[src/rtl/exec_sched_pkg.sv]
// Shared types and default sizing for the executor scheduler.
package exec_sched_pkg;

    typedef enum logic [1:0] {SLOT_IDLE, SLOT_BUSY, SLOT_DONE} slot_state_e;

    localparam int unsigned DEFAULT_NUM_EXEC = 4;
    localparam int unsigned DEFAULT_TAG_W    = 8;

endpackage

[src/rtl/exec_scheduler_rr_pick.sv]
// Circular priority pick: first set bit of i_idle at or after i_ptr, wrapping.
module rr_pick
    import exec_sched_pkg::*;
#(
    parameter int unsigned NUM_EXEC = DEFAULT_NUM_EXEC,
    parameter int unsigned SEL_W    = $clog2(NUM_EXEC)
) (
    input  logic [NUM_EXEC-1:0] i_idle,
    input  logic [SEL_W-1:0]    i_ptr,
    output logic                o_found,
    output logic [SEL_W-1:0]    o_sel
);

    logic [SEL_W-1:0] w_idx;

    // NUM_EXEC is a power of two, so the index wraps by truncation.
    always_comb begin
        o_found = 1'b0;
        o_sel   = '0;
        w_idx   = '0;
        for (int unsigned i = 0; i < NUM_EXEC; i++) begin
            w_idx = i_ptr + SEL_W'(i);
            if (!o_found && i_idle[w_idx]) begin
                o_found = 1'b1;
                o_sel   = w_idx;
            end
        end
    end

endmodule

[src/rtl/exec_scheduler.sv]
// Round-robin job dispatch over an executor bank with in-order retirement
// and drain-gated op-table update broadcast.
module exec_scheduler
    import exec_sched_pkg::*;
#(
    parameter int unsigned NUM_EXEC = DEFAULT_NUM_EXEC,
    parameter int unsigned TAG_W    = DEFAULT_TAG_W,
    parameter int unsigned SEL_W    = $clog2(NUM_EXEC)
) (
    input  logic                clk,
    input  logic                rst,
    input  logic                start_i,
    input  logic [TAG_W-1:0]    tag_i,
    output logic                ready_o,
    output logic [NUM_EXEC-1:0] exec_start_o,
    output logic [SEL_W-1:0]    exec_sel_o,
    input  logic [NUM_EXEC-1:0] exec_ready_i,
    output logic                done_o,
    output logic [TAG_W-1:0]    done_tag_o,
    output logic [SEL_W-1:0]    done_exec_o,
    input  logic                mod_start_i,
    output logic                mod_pending_o,
    output logic                exec_mod_start_o,
    output logic                idle_o,
    output logic                spurious_o
);

    localparam int unsigned CNT_W = SEL_W + 1;

    slot_state_e         r_state [NUM_EXEC];
    logic [TAG_W-1:0]    r_tag   [NUM_EXEC];
    logic [SEL_W-1:0]    r_fifo  [NUM_EXEC];
    logic [SEL_W-1:0]    r_head;
    logic [SEL_W-1:0]    r_tail;
    logic [CNT_W-1:0]    r_count;
    logic [SEL_W-1:0]    r_rr_ptr;
    logic                r_mod_pending;
    logic [NUM_EXEC-1:0] r_exec_start;
    logic [SEL_W-1:0]    r_exec_sel;
    logic                r_done;
    logic [TAG_W-1:0]    r_done_tag;
    logic [SEL_W-1:0]    r_done_exec;
    logic                r_exec_mod_start;
    logic                r_spurious;

    logic [NUM_EXEC-1:0] w_idle_mask;
    logic                w_found;
    logic [SEL_W-1:0]    w_sel;
    logic [SEL_W-1:0]    w_head_slot;
    logic                w_all_idle;
    logic                w_accept;
    logic                w_retire;

    always_comb begin
        w_idle_mask = '0;
        for (int unsigned k = 0; k < NUM_EXEC; k++) begin
            w_idle_mask[k] = (r_state[k] == SLOT_IDLE);
        end
    end

    rr_pick #(
        .NUM_EXEC (NUM_EXEC),
        .SEL_W    (SEL_W)
    ) u_rr_pick (
        .i_idle  (w_idle_mask),
        .i_ptr   (r_rr_ptr),
        .o_found (w_found),
        .o_sel   (w_sel)
    );

    // A completion arriving on the head slot retires in the same cycle.
    assign w_head_slot = r_fifo[r_head];
    assign w_retire    = (r_count != '0) &&
                         ((r_state[w_head_slot] == SLOT_DONE) ||
                          ((r_state[w_head_slot] == SLOT_BUSY) && exec_ready_i[w_head_slot]));
    assign w_all_idle  = (&w_idle_mask) && (r_count == '0);
    assign ready_o     = !rst && !r_mod_pending && !mod_start_i && w_found;
    assign w_accept    = start_i && ready_o;
    assign idle_o      = !rst && w_all_idle;

    always_ff @(posedge clk) begin
        if (rst) begin
            for (int unsigned k = 0; k < NUM_EXEC; k++) begin
                r_state[k] <= SLOT_IDLE;
                r_tag[k]   <= '0;
                r_fifo[k]  <= '0;
            end
            r_head           <= '0;
            r_tail           <= '0;
            r_count          <= '0;
            r_rr_ptr         <= '0;
            r_mod_pending    <= 1'b0;
            r_exec_start     <= '0;
            r_exec_sel       <= '0;
            r_done           <= 1'b0;
            r_done_tag       <= '0;
            r_done_exec      <= '0;
            r_exec_mod_start <= 1'b0;
            r_spurious       <= 1'b0;
        end else begin
            r_exec_start     <= '0;
            r_exec_sel       <= '0;
            r_done           <= 1'b0;
            r_done_tag       <= '0;
            r_done_exec      <= '0;
            r_exec_mod_start <= 1'b0;

            for (int unsigned k = 0; k < NUM_EXEC; k++) begin
                if (exec_ready_i[k]) begin
                    if (r_state[k] == SLOT_BUSY) r_state[k] <= SLOT_DONE;
                    else                         r_spurious <= 1'b1;
                end
            end

            if (w_accept) begin
                r_state[w_sel]       <= SLOT_BUSY;
                r_tag[w_sel]         <= tag_i;
                r_fifo[r_tail]       <= w_sel;
                r_tail               <= r_tail + SEL_W'(1);
                r_rr_ptr             <= w_sel + SEL_W'(1);
                r_exec_start[w_sel]  <= 1'b1;
                r_exec_sel           <= w_sel;
            end

            // Overrides the BUSY->DONE write above when the head completes now.
            if (w_retire) begin
                r_state[w_head_slot] <= SLOT_IDLE;
                r_done               <= 1'b1;
                r_done_tag           <= r_tag[w_head_slot];
                r_done_exec          <= w_head_slot;
                r_head               <= r_head + SEL_W'(1);
            end

            r_count <= r_count + CNT_W'(w_accept) - CNT_W'(w_retire);

            if (r_mod_pending) begin
                if (w_all_idle) begin
                    r_exec_mod_start <= 1'b1;
                    r_mod_pending    <= 1'b0;
                end
            end else if (mod_start_i) begin
                if (w_all_idle) r_exec_mod_start <= 1'b1;
                else            r_mod_pending    <= 1'b1;
            end
        end
    end

    assign exec_start_o     = r_exec_start;
    assign exec_sel_o       = r_exec_sel;
    assign done_o           = r_done;
    assign done_tag_o       = r_done_tag;
    assign done_exec_o      = r_done_exec;
    assign mod_pending_o    = r_mod_pending;
    assign exec_mod_start_o = r_exec_mod_start;
    assign spurious_o       = r_spurious;

endmodule

[config.mk]
export PLATFORM = ihp-sg13g2
export DESIGN_NAME = exec_scheduler
export DESIGN_NICKNAME = d
export VERILOG_FILES = /design/src/rtl/exec_sched_pkg.sv /design/src/rtl/exec_scheduler_rr_pick.sv /design/src/rtl/exec_scheduler.sv
export SDC_FILE = /design/constraint.sdc
export NUM_CORES = 1
export LEC_CHECK = 0
export BUFFER_PORTS_ARGS = -buffer_cell sg13g2_buf_2
export CORE_AREA = 20 20 130 133
export CTS_CLUSTER_DIAMETER = 100
export DETAILED_ROUTE_END_ITERATION = 6
export DIE_AREA = 0 0 150 153
export HOLD_SLACK_MARGIN = 0.02
export PLACE_DENSITY_LB_ADDON = 0.05
export SLEW_MARGIN = 15
export SYNTH_ARGS = -nofsm -noshare
export SYNTH_HDL_FRONTEND = slang
export SYNTH_SLANG_ARGS = --single-unit
export TNS_END_PERCENT = 10
[constraint.sdc]
create_clock -name clk -period 2 [get_ports clk]
set_input_delay 0.3 -clock clk [delete_from_list [all_inputs] [get_ports clk]]
set_output_delay 0.3 -clock clk [all_outputs]
set_load 0.01 [all_outputs]
After elaboration in Yosys (flattened, before gate mapping)

Memory sizes are Yosys's and may differ from the RTL's. A register that Yosys moved wholly into a read port is not among the register bits.
Cells that the tools add are included.

$add $sub $neg: 8
Order comparisons: 7
Equal/unequal tests: 6
Muxes and demuxes: 70
Bitwise logic cells: 6
Reduce and logical (&&, ||, !) cells: 30

Operator list:

| cell                  | number |
|---|---|
| $mux W1               | 50 |
| $mux W2               | 13 |
| $lt A2 B3 Y1 const B  | 6 |
| $logic_and A1 B1 Y1   | 12 |
| $bmux W1 S2           | 5 |
| $eq A2 B1 Y1 const B  | 5 |
| $add A2 B1 Y2 const B | 4 |
| $logic_not A2 Y1      | 4 |
| $mux W8               | 1 |
| $reduce_or A8 Y1      | 1 |
| $logic_not A1 Y1      | 6 |
| $reduce_or A2 Y1      | 3 |
| $add A2 B2 Y2 const B | 2 |
| $or A1 B1 Y1          | 4 |
| $reduce_and A4 Y1     | 1 |
| $add A3 B1 Y3         | 1 |
| $logic_not A3 Y1      | 1 |
| $reduce_bool A3 Y1    | 1 |
| $sub A3 B1 Y3         | 1 |
| $demux W1 S2          | 1 |
| $eq A2 B2 Y1 const B  | 1 |
| $ge A2 B1 Y1 const B  | 1 |
| $not A1 Y1            | 2 |
| $logic_or A1 B1 Y1    | 1 |

Register bits: 21
Bits in writable memories: 48
Input bits: 16
Output and inout bits: 22
Word-level logic and storage cells: 141
Memories kept: 3

Memories:

| memory  | words | bits a word | read ports | clocked after memory_dff | wr ports | line                 | text |
|---|---|---|---|---|---|---|---|
| r_tag   | 4     | 8           | 1          | 1                        | 4        | exec_scheduler.sv:31 | `logic [TAG_W-1:0] r_tag [NUM_EXEC];` |
| r_fifo  | 4     | 2           | 1          | 1                        | 4        | exec_scheduler.sv:32 | `logic [SEL_W-1:0] r_fifo [NUM_EXEC];` |
| r_state | 4     | 2           | 5          | 0                        | 6        | exec_scheduler.sv:30 | `slot_state_e r_state [NUM_EXEC];` |

Logic depth before layout (Yosys ltp)

Gate-level depths: netlist of run 1.

Depth in word-level cells: 20
Gate-level depth with buffers: 9
Depth with buffers taken out: 7

Hierarchy

Synthesis of run 1 repeated with hierarchy kept, for this count alone.

Cell total of the unflattened synthesis: 374
Area total of the unflattened synthesis: 6849.3 um^2

By module, submodules not included:

| module         | times used | cells an instance | area an instance (um^2) |
|---|---|---|---|
| exec_scheduler | 1          | 360               | 6713.2 |
| rr_pick        | 1          | 14                | 136.1 |

Least setup slack after synthesis of run 1

Ideal clock, no wire load.

Kind: register to register
Start point: register with a tool-made name
End point: register r_count[1]
Library setup time: 0.125 ns
Arrival time: 1.244 ns
Required time: 1.875 ns
Slack: 0.632 ns
Cell stages (with the launch flop): 9
Path buffers: 1
Path through: dfrbpq_1 mux4_1 buf_4 mux4_1 nand3b_1 nand2_2 nand4_1 a21o_1 a21oi_2

RTL lines:

| element              | line                  | text |
|---|---|---|
| to (signal assigned) | exec_scheduler.sv:134 | `r_count <= r_count + CNT_W'(w_accept) - CNT_W'(w_retire);` |
| to (decl)            | exec_scheduler.sv:35  | `logic [CNT_W-1:0] r_count;` |

==> reports/qor.yml, run 1 <==
run_status:
  failed_checks: "max-fanout violations"
  status: "finished with violations"
clock_tree:
  cts_setup_buffers: 0
  cts_hold_buf: 0
  clk_pin_slew_ps: 30
  cts_tree: "done"
  cts_root_buf: "buf_4"
  ctsResizeCount: 0
  cts.sinks: 79
  h-tree-depth: 4
  cts_buffer_depth: 2
  cts_buffers: 17
  clock_latency_ps: 340
timing:
  rsz0062_at_grt: "no"
  worst_pin_slew_ps: 286
  final.min_clock_period_ps: 1610
  report.final.slew_viol_count: 0
  slew_headroom_pct: 88.6
  fin_crit_sh_pct: 80.3
  setup_viol: 0
  max_freq_mhz: 622
  setup_tns_ps: 0
  drv_fanout: 1
  finalHoldViolCount: 0
  skew_ps: 8.30
die:
  ioPinCount: 38
  taps: 0
  initial_core_util_pct: 57.2
  core-area_um2: 12000
  die_w_um: 150
  dieArea_um2: 23000
  die_h_um: 153
  rows: 29
final_layout:
  drive_above_1_share_pct: 14.3
  final_nets: 477
  final_util_pct: 67.7
  layoutNonFillerInstCount: 460
  diodes: 0
  multiInputGateArea_um2: 2740
  syn2layout_area_growth_pct: 18.4
  nFillCells: 558
  final-seq-area_um2: 3870
critical_path:
  worstPathArrival_ps: 1820
  r2r_setup_slack_ps: 390
  cp_top_family: "multiplexers"
  cp-end-kind: "flip-flop"
  critPathLaunchType: "flip-flop"
  cp_max_fo: 8
  rr_worst_depth: 7
  cp_cell_sequence: "mux4_1 -> mux4_1 -> nand3b_1 -> nand2_2 -> nand2_2 -> buf_1 -> nor2b_1"
  cp_data_required_time_ps: 2210
  path_class: "reg2reg"
  slowest_delay_ps: 340
  reg2reg_to: "done_tag_o[5]"
  cp_num_buf_inv: 1
  cp_slowest_cell: "mux4_1"
grt:
  grt_use_metal4_pct: 0
  grt_util_metal3_pct: 11.0
  antenna_found_initial: 0
  grt_pass1_vias: 2628
  use_metal2_pct: 16.5
  grt_usage_pct: 6.74
  grt_max_degree: 17
  busiest_layer: "Metal2"
  overflow: 0
  grt_pass1_wl_um: 17000
synth:
  synth_most_common_cell: "dfrbpq_1"
  yosysTopAreaCellShare_pct: 56.4
  synth_top_area_cell: "dfrbpq_1"
  synth_warnings: 1
  synth_cells: 323
  synthesis.area_um2: 6860
  yosysSeqAreaShare_pct: 56.4
  synthFlopType: "dfrbpq_1"
  ys_seq_elements: 79
  synthDistinctLibCells: 33
  synthTopCellsByCount: "dfrbpq_1, nor2b_1, mux2_1, nor2_1, nand2b_1"
  syn-mean-instance-area_um2: 21.2
  synth_area_leaders: "dfrbpq_1, mux2_1, mux4_1, nor2b_1, nand2b_1"
route:
  drtAntennaViolNets: 0
  via_per_inst: 5.38
  drt_pass1_iterations: 4
  drcViolationCount: 0
  drt-total-wl_um: 10700
  avgRoutedWirePerCell_um: 23.2
  drt_iter0_markers: 95
  num_vias: 2474
min_path:
  min-delay-start: "tag_i[7]"
  hold_class: "in2reg"
  min_to: "r_tag[1][7]"
  worstHoldPathCells: 2
pwr:
  seq_power_share_pct: 64.5
  finalPower_mw: 3.43
  ir_worst_vdd_v: 0.00384
  p_int_mw: 2.91
  power.switching_mw: 0.521
  p_comb_share_pct: 6.5
  powerDensity_nw_per_um2: 422
  p_sw_share_pct: 15.2
  p_clk_share_pct: 29.0
  power_leakage_nw: 288
placement:
  port_buffers: 37
  hpwl_um: 8100
  dp_cells: 442
  gp_congestion: 0.482
run:
  maxCapViolations: 0
flip-flops by register name (all words and copies together) (netlist names), 2 cells and up, named ones only:
| register | cells |
|---|---|
| exec_sel_o | 2 |
| r_head | 2 |
| done_tag_o | 8 |
| r_rr_ptr | 2 |
| r_fifo | 8 |
| exec_start_o | 4 |
| r_count | 3 |
| r_tag | 32 |
| r_state | 8 |
| done_exec_o | 2 |
| r_tail | 2 |
worst register-to-register path, stage by stage, from the launching register on:
cell	delay, ps
dfrbpq_1	200
mux4_1	350
mux4_1	290
nand3b_1	150
nand2_2	110
nand2_2	130
buf_1	180
nor2b_1	80
cell families (layout without fill, tap and decap cells):
kind of cell    Yosys count  after routing  synth area share (%)
compound gates           31             31                  4.44
xor+xnor                  7              7                  1.48
buf+inv                  26             85                  3.52
flops                    79             79                  56.4
mux                      48             48                  16.5
other cells               1             79                 0.106
simple gates            131            131                  17.6
per-stage QoR:
step / hold slack [ps] / setup WS (ps) / area [um2]
after global placement: 292 / 373 / 7730
after detailed placement: 293 / 393 / 7730
after global routing: 151 / 232 / 8120
after CTS: 174 / 376 / 8120
final: 187 / 393 / 8120
after floorplan: 273 / 632 / 7430
metal layers:
layer	share of wire, %	vias up	wire (um)
Metal2	54	1072	5800
Metal5	0	-	0
Metal3	45	24	4750
Metal4	1.1	0	114
Metal1	-	1378	-
cells in the final DEF (no fill, tap or decap):
cell type,count
a21o_1,1
a21oi_1,15
a21oi_2,1
a221oi_1,2
a22oi_1,2
and2_1,6
and3_1,1
buf_1,18
buf_2,40
buf_4,1
buf_8,16
dfrbpq_1,79
inv_1,10
mux2_1,35
mux4_1,13
nand2_1,10
nand2_2,2
nand2b_1,18
nand2b_2,2
nand3_1,2
nand3b_1,5
nand4_1,3
nor2_1,19
nor2_2,2
nor2b_1,44
nor3_1,9
nor3_2,1
nor4_1,2
nor4_2,1
o21ai_1,10
or2_1,4
tiehi,79
xnor2_1,4
xor2_1,3
power groups by stage:
stage	combinational [mW]	sequential [mW]	clock, mW
floorplan	0.165	2.23	0
detailed placement	0.220	2.23	0
CTS	0.221	2.21	1.02
global placement	0.219	2.23	0
global route	0.246	2.21	1.08
finish	0.222	2.21	0.995
worst max-delay path by stage:
stage,start,to,slack (ps),depth (start not counted)
2_1_floorplan,flip-flop,r_count[1],630,8
3_3_place_gp,flip-flop,done_tag_o[6],370,7
3_5_place_dp,flip-flop,done_tag_o[3],390,7
4_1_cts,flip-flop,done_tag_o[3],380,7
5_1_grt,flip-flop,done_tag_o[2],230,7
6_report,flip-flop,done_tag_o[5],390,7
area by class of cell:
type	count	area share, %
inverters	9	0.603
repair buffers	58	6.07
clock buffers	17	4.82
flip-flops and latches	79	47.6
tie cells	79	7.06
clock inverters	1	0.0670
multi-input cells	217	33.7
Power figures use the tool's default switching activity.
==> run 2: changes to the inputs <==
--- a/config.mk
+++ b/config.mk
@@ -6,10 +6,10 @@
 export NUM_CORES = 1
 export LEC_CHECK = 0
 export BUFFER_PORTS_ARGS = -buffer_cell sg13g2_buf_2
-export CORE_AREA = 20 20 130 133
+export CORE_AREA = 20 20 135 138
 export CTS_CLUSTER_DIAMETER = 100
 export DETAILED_ROUTE_END_ITERATION = 6
-export DIE_AREA = 0 0 150 153
+export DIE_AREA = 0 0 155 158
 export HOLD_SLACK_MARGIN = 0.02
 export PLACE_DENSITY_LB_ADDON = 0.05
 export SLEW_MARGIN = 15
==> constraint.sdc (replaced) <==
create_clock -name clk -period 1.41 [get_ports clk]
set_input_delay 0.2115 -clock clk [delete_from_list [all_inputs] [get_ports clk]]
set_output_delay 0.2115 -clock clk [all_outputs]
set_load 0.01 [all_outputs]
==> reports/qor.yml, run 2 (same netlist as run 1, synthesis figures left out) <==
pwr:
  powerDensity_nw_per_um2: 569
  finalPower_mw: 4.90
  power_leakage_nw: 319
  ir_worst_vdd_v: 0.0118
clock_tree:
  cts_hold_buf: 0
  clock_latency_ps: 330
  cts.sinks: 79
  h-tree-depth: 4
  cts_tree: "done"
  cts_root_buf: "buf_4"
  clk_pin_slew_ps: 30
  cts_buffer_depth: 2
  cts_buffers: 17
die:
  die_h_um: 158
  rows: 30
  die_w_um: 155
  core-area_um2: 13000
  taps: 0
  dieArea_um2: 24500
  initial_core_util_pct: 52.7
  ioPinCount: 38
grt:
  grt_max_degree: 17
  antenna_found_initial: 0
  grt_pass1_wl_um: 17800
  grt_pass1_vias: 2822
  grt_usage_pct: 6.59
  overflow: 0
timing:
  max_freq_mhz: 693
  holdWs_ps: 56.2
  finalHoldViolCount: 0
  fin_crit_sh_pct: 102
  skew_ps: 2.52
  drv_fanout: 1
  worst_pin_slew_ps: 277
  slew_headroom_pct: 89.0
  report.final.slew_viol_count: 0
  setup_viol: 2
  fin_ws_ps: -33.6
  final.min_clock_period_ps: 1440
  rsz0062_at_grt: "yes"
placement:
  dpl_cell_area_um2: 7990
  dp_cells: 469
  hpwl_um: 8550
  port_buffers: 37
  gp_congestion: 0.487
final_layout:
  final_nets: 518
  largest_reg_flops: 32
  final_util_pct: 66.2
  final_cell_area_um2: 8610
  layout_commonest_cell: "tiehi"
  syn2layout_area_growth_pct: 25.5
  top_register: "r_tag"
  drive_above_1_share_pct: 17.8
  final_cell_mix: "tiehi, dfrbpq_1, buf_1"
  diodes: 0
  layoutNonFillerInstCount: 501
critical_path:
  reg2reg_to: "r_count[1]"
  cp_data_required_time_ps: 1620
  worstPathArrival_ps: 1650
  cp-end-kind: "flip-flop"
  critPathLaunchType: "flip-flop"
  r2r_setup_slack_ps: -30
  cp_slowest_cell: "mux4_1"
  rr_worst_depth: 8
  path_class: "reg2reg"
  cp_max_fo: 5
  cp_cell_sequence: "mux4_1 -> buf_1 -> mux4_1 -> nand3b_1 -> buf_1 -> nand4_1 -> a21o_1 -> a21oi_2"
  slowest_delay_ps: 310
min_path:
  min_to: "r_count[0]"
  worstHoldPathCells: 2
  hold_class: "in2reg"
  min-delay-start: "rst"
run_status:
  failed_checks: "max-fanout violations, negative setup slack"
  status: "finished with violations"
run:
  maxCapViolations: 0
route:
  drt-total-wl_um: 11200
  drt_iter0_markers: 142
  avgRoutedWirePerCell_um: 22.4
  drtAntennaViolNets: 0
  drcViolationCount: 0
  via_per_inst: 5.34
  num_vias: 2676
  drt_pass1_iterations: 4
==> run 2: changes by cell type in the layout (fill, tap and decap cells not counted), moves of 3 or more <==
cell    change
buf_8       +7
buf_1      +31
nor3_2      +3
and2_2      +4
nor3_1      -3
and2_1      -4
==> run 2: metal layers <==
layer   wire length [um]  part of all wire (%)  vias up  GRT usage [%]
Metal4               279                   2.5        2              0
Metal1                 -                     -     1464              -
Metal3              4980                    44       55           10.7
Metal5                17                  0.15        -              0
Metal2              5960                    53     1155           16.4
==> run 2: power by group <==
part	internal (mW)	total [mW]	switching (mW)
Combinational	0.185	0.359	0.174
Clock	0.856	1.40	0.547
Sequential	3.11	3.14	0.0229
==> run 2: area by class of cell <==
cell class,instances,area [um2]
fill,650,4400
sequential,79,3870
multi-input combinational,217,2790
timing repair buffer,99,922
tie,79,573
clock buffer,17,392
inverter,9,49.0
clock inverter,1,5.44
==> run 2: worst max-delay path, delay by kind of cell (launching register included) <==
family | cells | cell delay, ps
mux | 2 | 430
simple gates | 2 | 270
compound gates | 2 | 220
flops | 1 | 210
buf+inv | 2 | 190
==> run 2: repair_timing <==
action	in CTS	in global routing
setup buffers	4	10
pin swaps	2	9
hold endpoints to repair	0	0
endpoints found under the setup margin	50	67
gates resized for setup	7	16
==> run 2: how the worst max path moves through the flow <==
stage	from	to	slack, ps	cells after the start
floorplan	flip-flop	r_count[1]	40	8
global placement	flip-flop	done_tag_o[2]	-20	7
detailed placement	flip-flop	done_tag_o[1]	-80	7
CTS	flip-flop	r_count[1]	-4	8
global route	flip-flop	r_count[1]	-100	8
finish	flip-flop	r_count[1]	-30	8
==> run 2: stage by stage <==
| stage | setup slack [ps] | setup TNS [ps] |
|---|---|---|
| finish | -33.6 | -41.1 |
| global route | -99.2 | -3030 |
| CTS | -4.39 | -4.39 |
| detailed placement | -75.3 | -1280 |
| global placement | -16.7 | -117 |
| floorplan | 41.6 | 0 |
==> run 3: changes to the inputs <==
--- a/config.mk
+++ b/config.mk
@@ -15,5 +15,6 @@
 export SLEW_MARGIN = 15
 export SYNTH_ARGS = -nofsm -noshare
 export SYNTH_HDL_FRONTEND = slang
+export SYNTH_HIERARCHICAL = 1
 export SYNTH_SLANG_ARGS = --single-unit
 export TNS_END_PERCENT = 10
==> reports/qor.yml, run 3 <==
clock_tree:
  h-tree-depth: 4
  clock_latency_ps: 330
  cts_tree: "done"
  cts_buffer_depth: 2
  clk_pin_slew_ps: 40
  cts_root_buf: "buf_4"
  cts.sinks: 79
  cts_buffers: 17
synth:
  yosysTopAreaCellShare_pct: 56.5
  synth_top_area_cell: "dfrbpq_1"
  synth_most_common_cell: "dfrbpq_1"
  synthTopCellsByCount: "dfrbpq_1, nand2_1, o21ai_1, nor2_1, inv_1"
  synthFlopType: "dfrbpq_1"
  ys_seq_elements: 79
  synth_cells: 374
  syn-mean-instance-area_um2: 18.3
  synth_area_leaders: "dfrbpq_1, mux4_1, nand2_1, o21ai_1, nor2_1"
  synthDistinctLibCells: 30
  synthesis.area_um2: 6850
  yosysSeqAreaShare_pct: 56.5
  synth_warnings: 4
grt:
  grt_usage_pct: 6.98
  grt_pass1_vias: 3031
  grt_max_degree: 17
  overflow: 0
  antenna_found_initial: 0
  grt_pass1_wl_um: 18800
final_layout:
  top_register: "r_tag"
  drive_above_1_share_pct: 17.5
  final_cell_mix: "tiehi, dfrbpq_1, nand2_1"
  syn2layout_area_growth_pct: 28.3
  nFillCells: 638
  diodes: 0
  largest_reg_flops: 32
  layoutNonFillerInstCount: 559
  layout_commonest_cell: "tiehi"
  final_util_pct: 67.5
  final_nets: 576
timing:
  report.final.slew_viol_count: 0
  fin_ws_ps: -44.2
  skew_ps: 3.94
  worst_pin_slew_ps: 334
  slew_headroom_pct: 86.7
  setup_viol: 5
  max_freq_mhz: 688
  final.min_clock_period_ps: 1450
  fin_crit_sh_pct: 103
  drv_fanout: 1
  finalHoldViolCount: 0
  rsz0062_at_grt: "yes"
die:
  initial_core_util_pct: 52.6
  die_w_um: 155
  taps: 0
  die_h_um: 158
  ioPinCount: 38
  dieArea_um2: 24500
  rows: 30
  core-area_um2: 13000
critical_path:
  cp_slowest_cell: "mux4_1"
  cp-end-kind: "flip-flop"
  cp_cell_sequence: "mux4_1 -> buf_8 -> mux4_1 -> and3_1 -> o21ai_1 -> buf_4 -> nor3_2 -> nor4_1"
  cp_top_family: "multiplexers"
  cp_max_fo: 7
  cp_data_required_time_ps: 1600
  worstPathArrival_ps: 1640
  cp_common_cell: "mux4_1"
  slowest_delay_ps: 270
  path_class: "reg2reg"
  critPathLaunchType: "flip-flop"
  cp_num_buf_inv: 2
placement:
  port_buffers: 37
  hpwl_um: 8910
  dpl_worst_slack_ps: -152
  gp_congestion: 0.489
  dp_cells: 529
route:
  drcViolationCount: 0
  via_per_inst: 5.34
  drt_iter0_markers: 154
  num_vias: 2987
  avgRoutedWirePerCell_um: 21.6
  routed-wl-metal4_um: 361
  drt-total-wl_um: 12100
  drt_pass1_iterations: 4
  drtAntennaViolNets: 0
  wl_metal2_um: 6370
  dr_wl_metal3_um: 5330
min_path:
  hold_class: "in2reg"
run:
  maxCapViolations: 0
run_status:
  failed_checks: "max-fanout violations, negative setup slack"
  status: "finished with violations"
pwr:
  ir_worst_vdd_v: 0.0230
  powerDensity_nw_per_um2: 563
  power_leakage_nw: 312
## run 3: cell types whose count changed after synthesis, sizes merged, moves of 2 or more
| cell | delta |
|---|---|
| a21oi | +5 |
| and3 | +2 |
| and4 | +2 |
| buf | +6 |
| inv | +14 |
| mux2 | -24 |
| nand2 | +52 |
| nand2b | -16 |
| nand3 | +2 |
| nand3b | -4 |
| nor2 | +9 |
| nor2b | -25 |
| nor3 | -3 |
| o21ai | +32 |
## run 3: path summary, 6_finish.rpt
path	from	endpoint	slack, ps	cells past startpoint
hold reg to reg	r_tag[3][1]	r_tag[3][1]	290	2
setup reg to reg	flip-flop	r_state[0][1]	-40	8
setup / recovery	flip-flop	r_state[0][1]	-40	8
hold / removal	tag_i[3]	r_tag[0][3]	60	3
## run 3: cells by family (layout without fill, tap and decap cells)
kind of cell	after synthesis	count (layout)	synth area share, %
AND/OR/NAND/NOR	149	149	18.0
flip-flops	79	79	56.5
AO/OA/AOI/OAI	68	68	9.27
buffers and inverters	46	153	4.53
multiplexers	24	24	10.1
XOR/XNOR	7	7	1.48
other	1	79	0.106
## run 3: power breakdown
group / total, mW / internal [mW] / switching, mW
sequential: 3.14 / 3.11 / 0.0230
combinational: 0.370 / 0.176 / 0.194
clock: 1.44 / 0.856 / 0.579
total: 4.94 / 4.15 / 0.796
## run 3: area by class of cell
cell class / instances / area [um2] / area share, %
clock buffers: 17 / 392 / 4.46
inverters: 23 / 125 / 1.43
flip-flops and latches: 79 / 3880 / 44.1
repair buffers: 112 / 1070 / 12.2
clock inverters: 1 / 5.44 / 0.0620
tie cells: 79 / 573 / 6.53
multi-input cells: 248 / 2740 / 31.2
## run 3: worst register-to-register path: stages (launching register included)
cell and delay (ps):
dfrbpq_2 190, mux4_1 220, buf_8 90, mux4_1 270, and3_1 110, o21ai_1 90
buf_4 140, nor3_2 50, nor4_1 150
## run 3: metrics by stage
stage / setup TNS, ps / instance area, um2 / power [mW] / hold WS [ps]
5_1_grt: -1940 / 8790 / 5.11 / 21.9
6_report: -136 / 8790 / 4.94 / 57.7
4_1_cts: -407 / 8650 / 4.95 / 38.9
3_3_place_gp: -522 / 8170 / 3.49 / 271
2_1_floorplan: -222 / 7420 / 3.37 / 262
3_5_place_dp: -2450 / 8170 / 3.50 / 278
## run 3: layer usage
metal | part of all wire [%] | global-route usage, %
Metal2 | 53 | 17.8
Metal5 | 0 | 0
Metal4 | 3.0 | 0.0775
Metal3 | 44 | 11.0
## run 3: what timing repair did
item | in CTS | in global routing
hold buffers | 0 | 0
resized for setup | 9 | 18
gates cloned | 0 | 0
setup endpoints to repair | 44 | 66
pin swaps | 13 | 10
setup buffers | 3 | 9
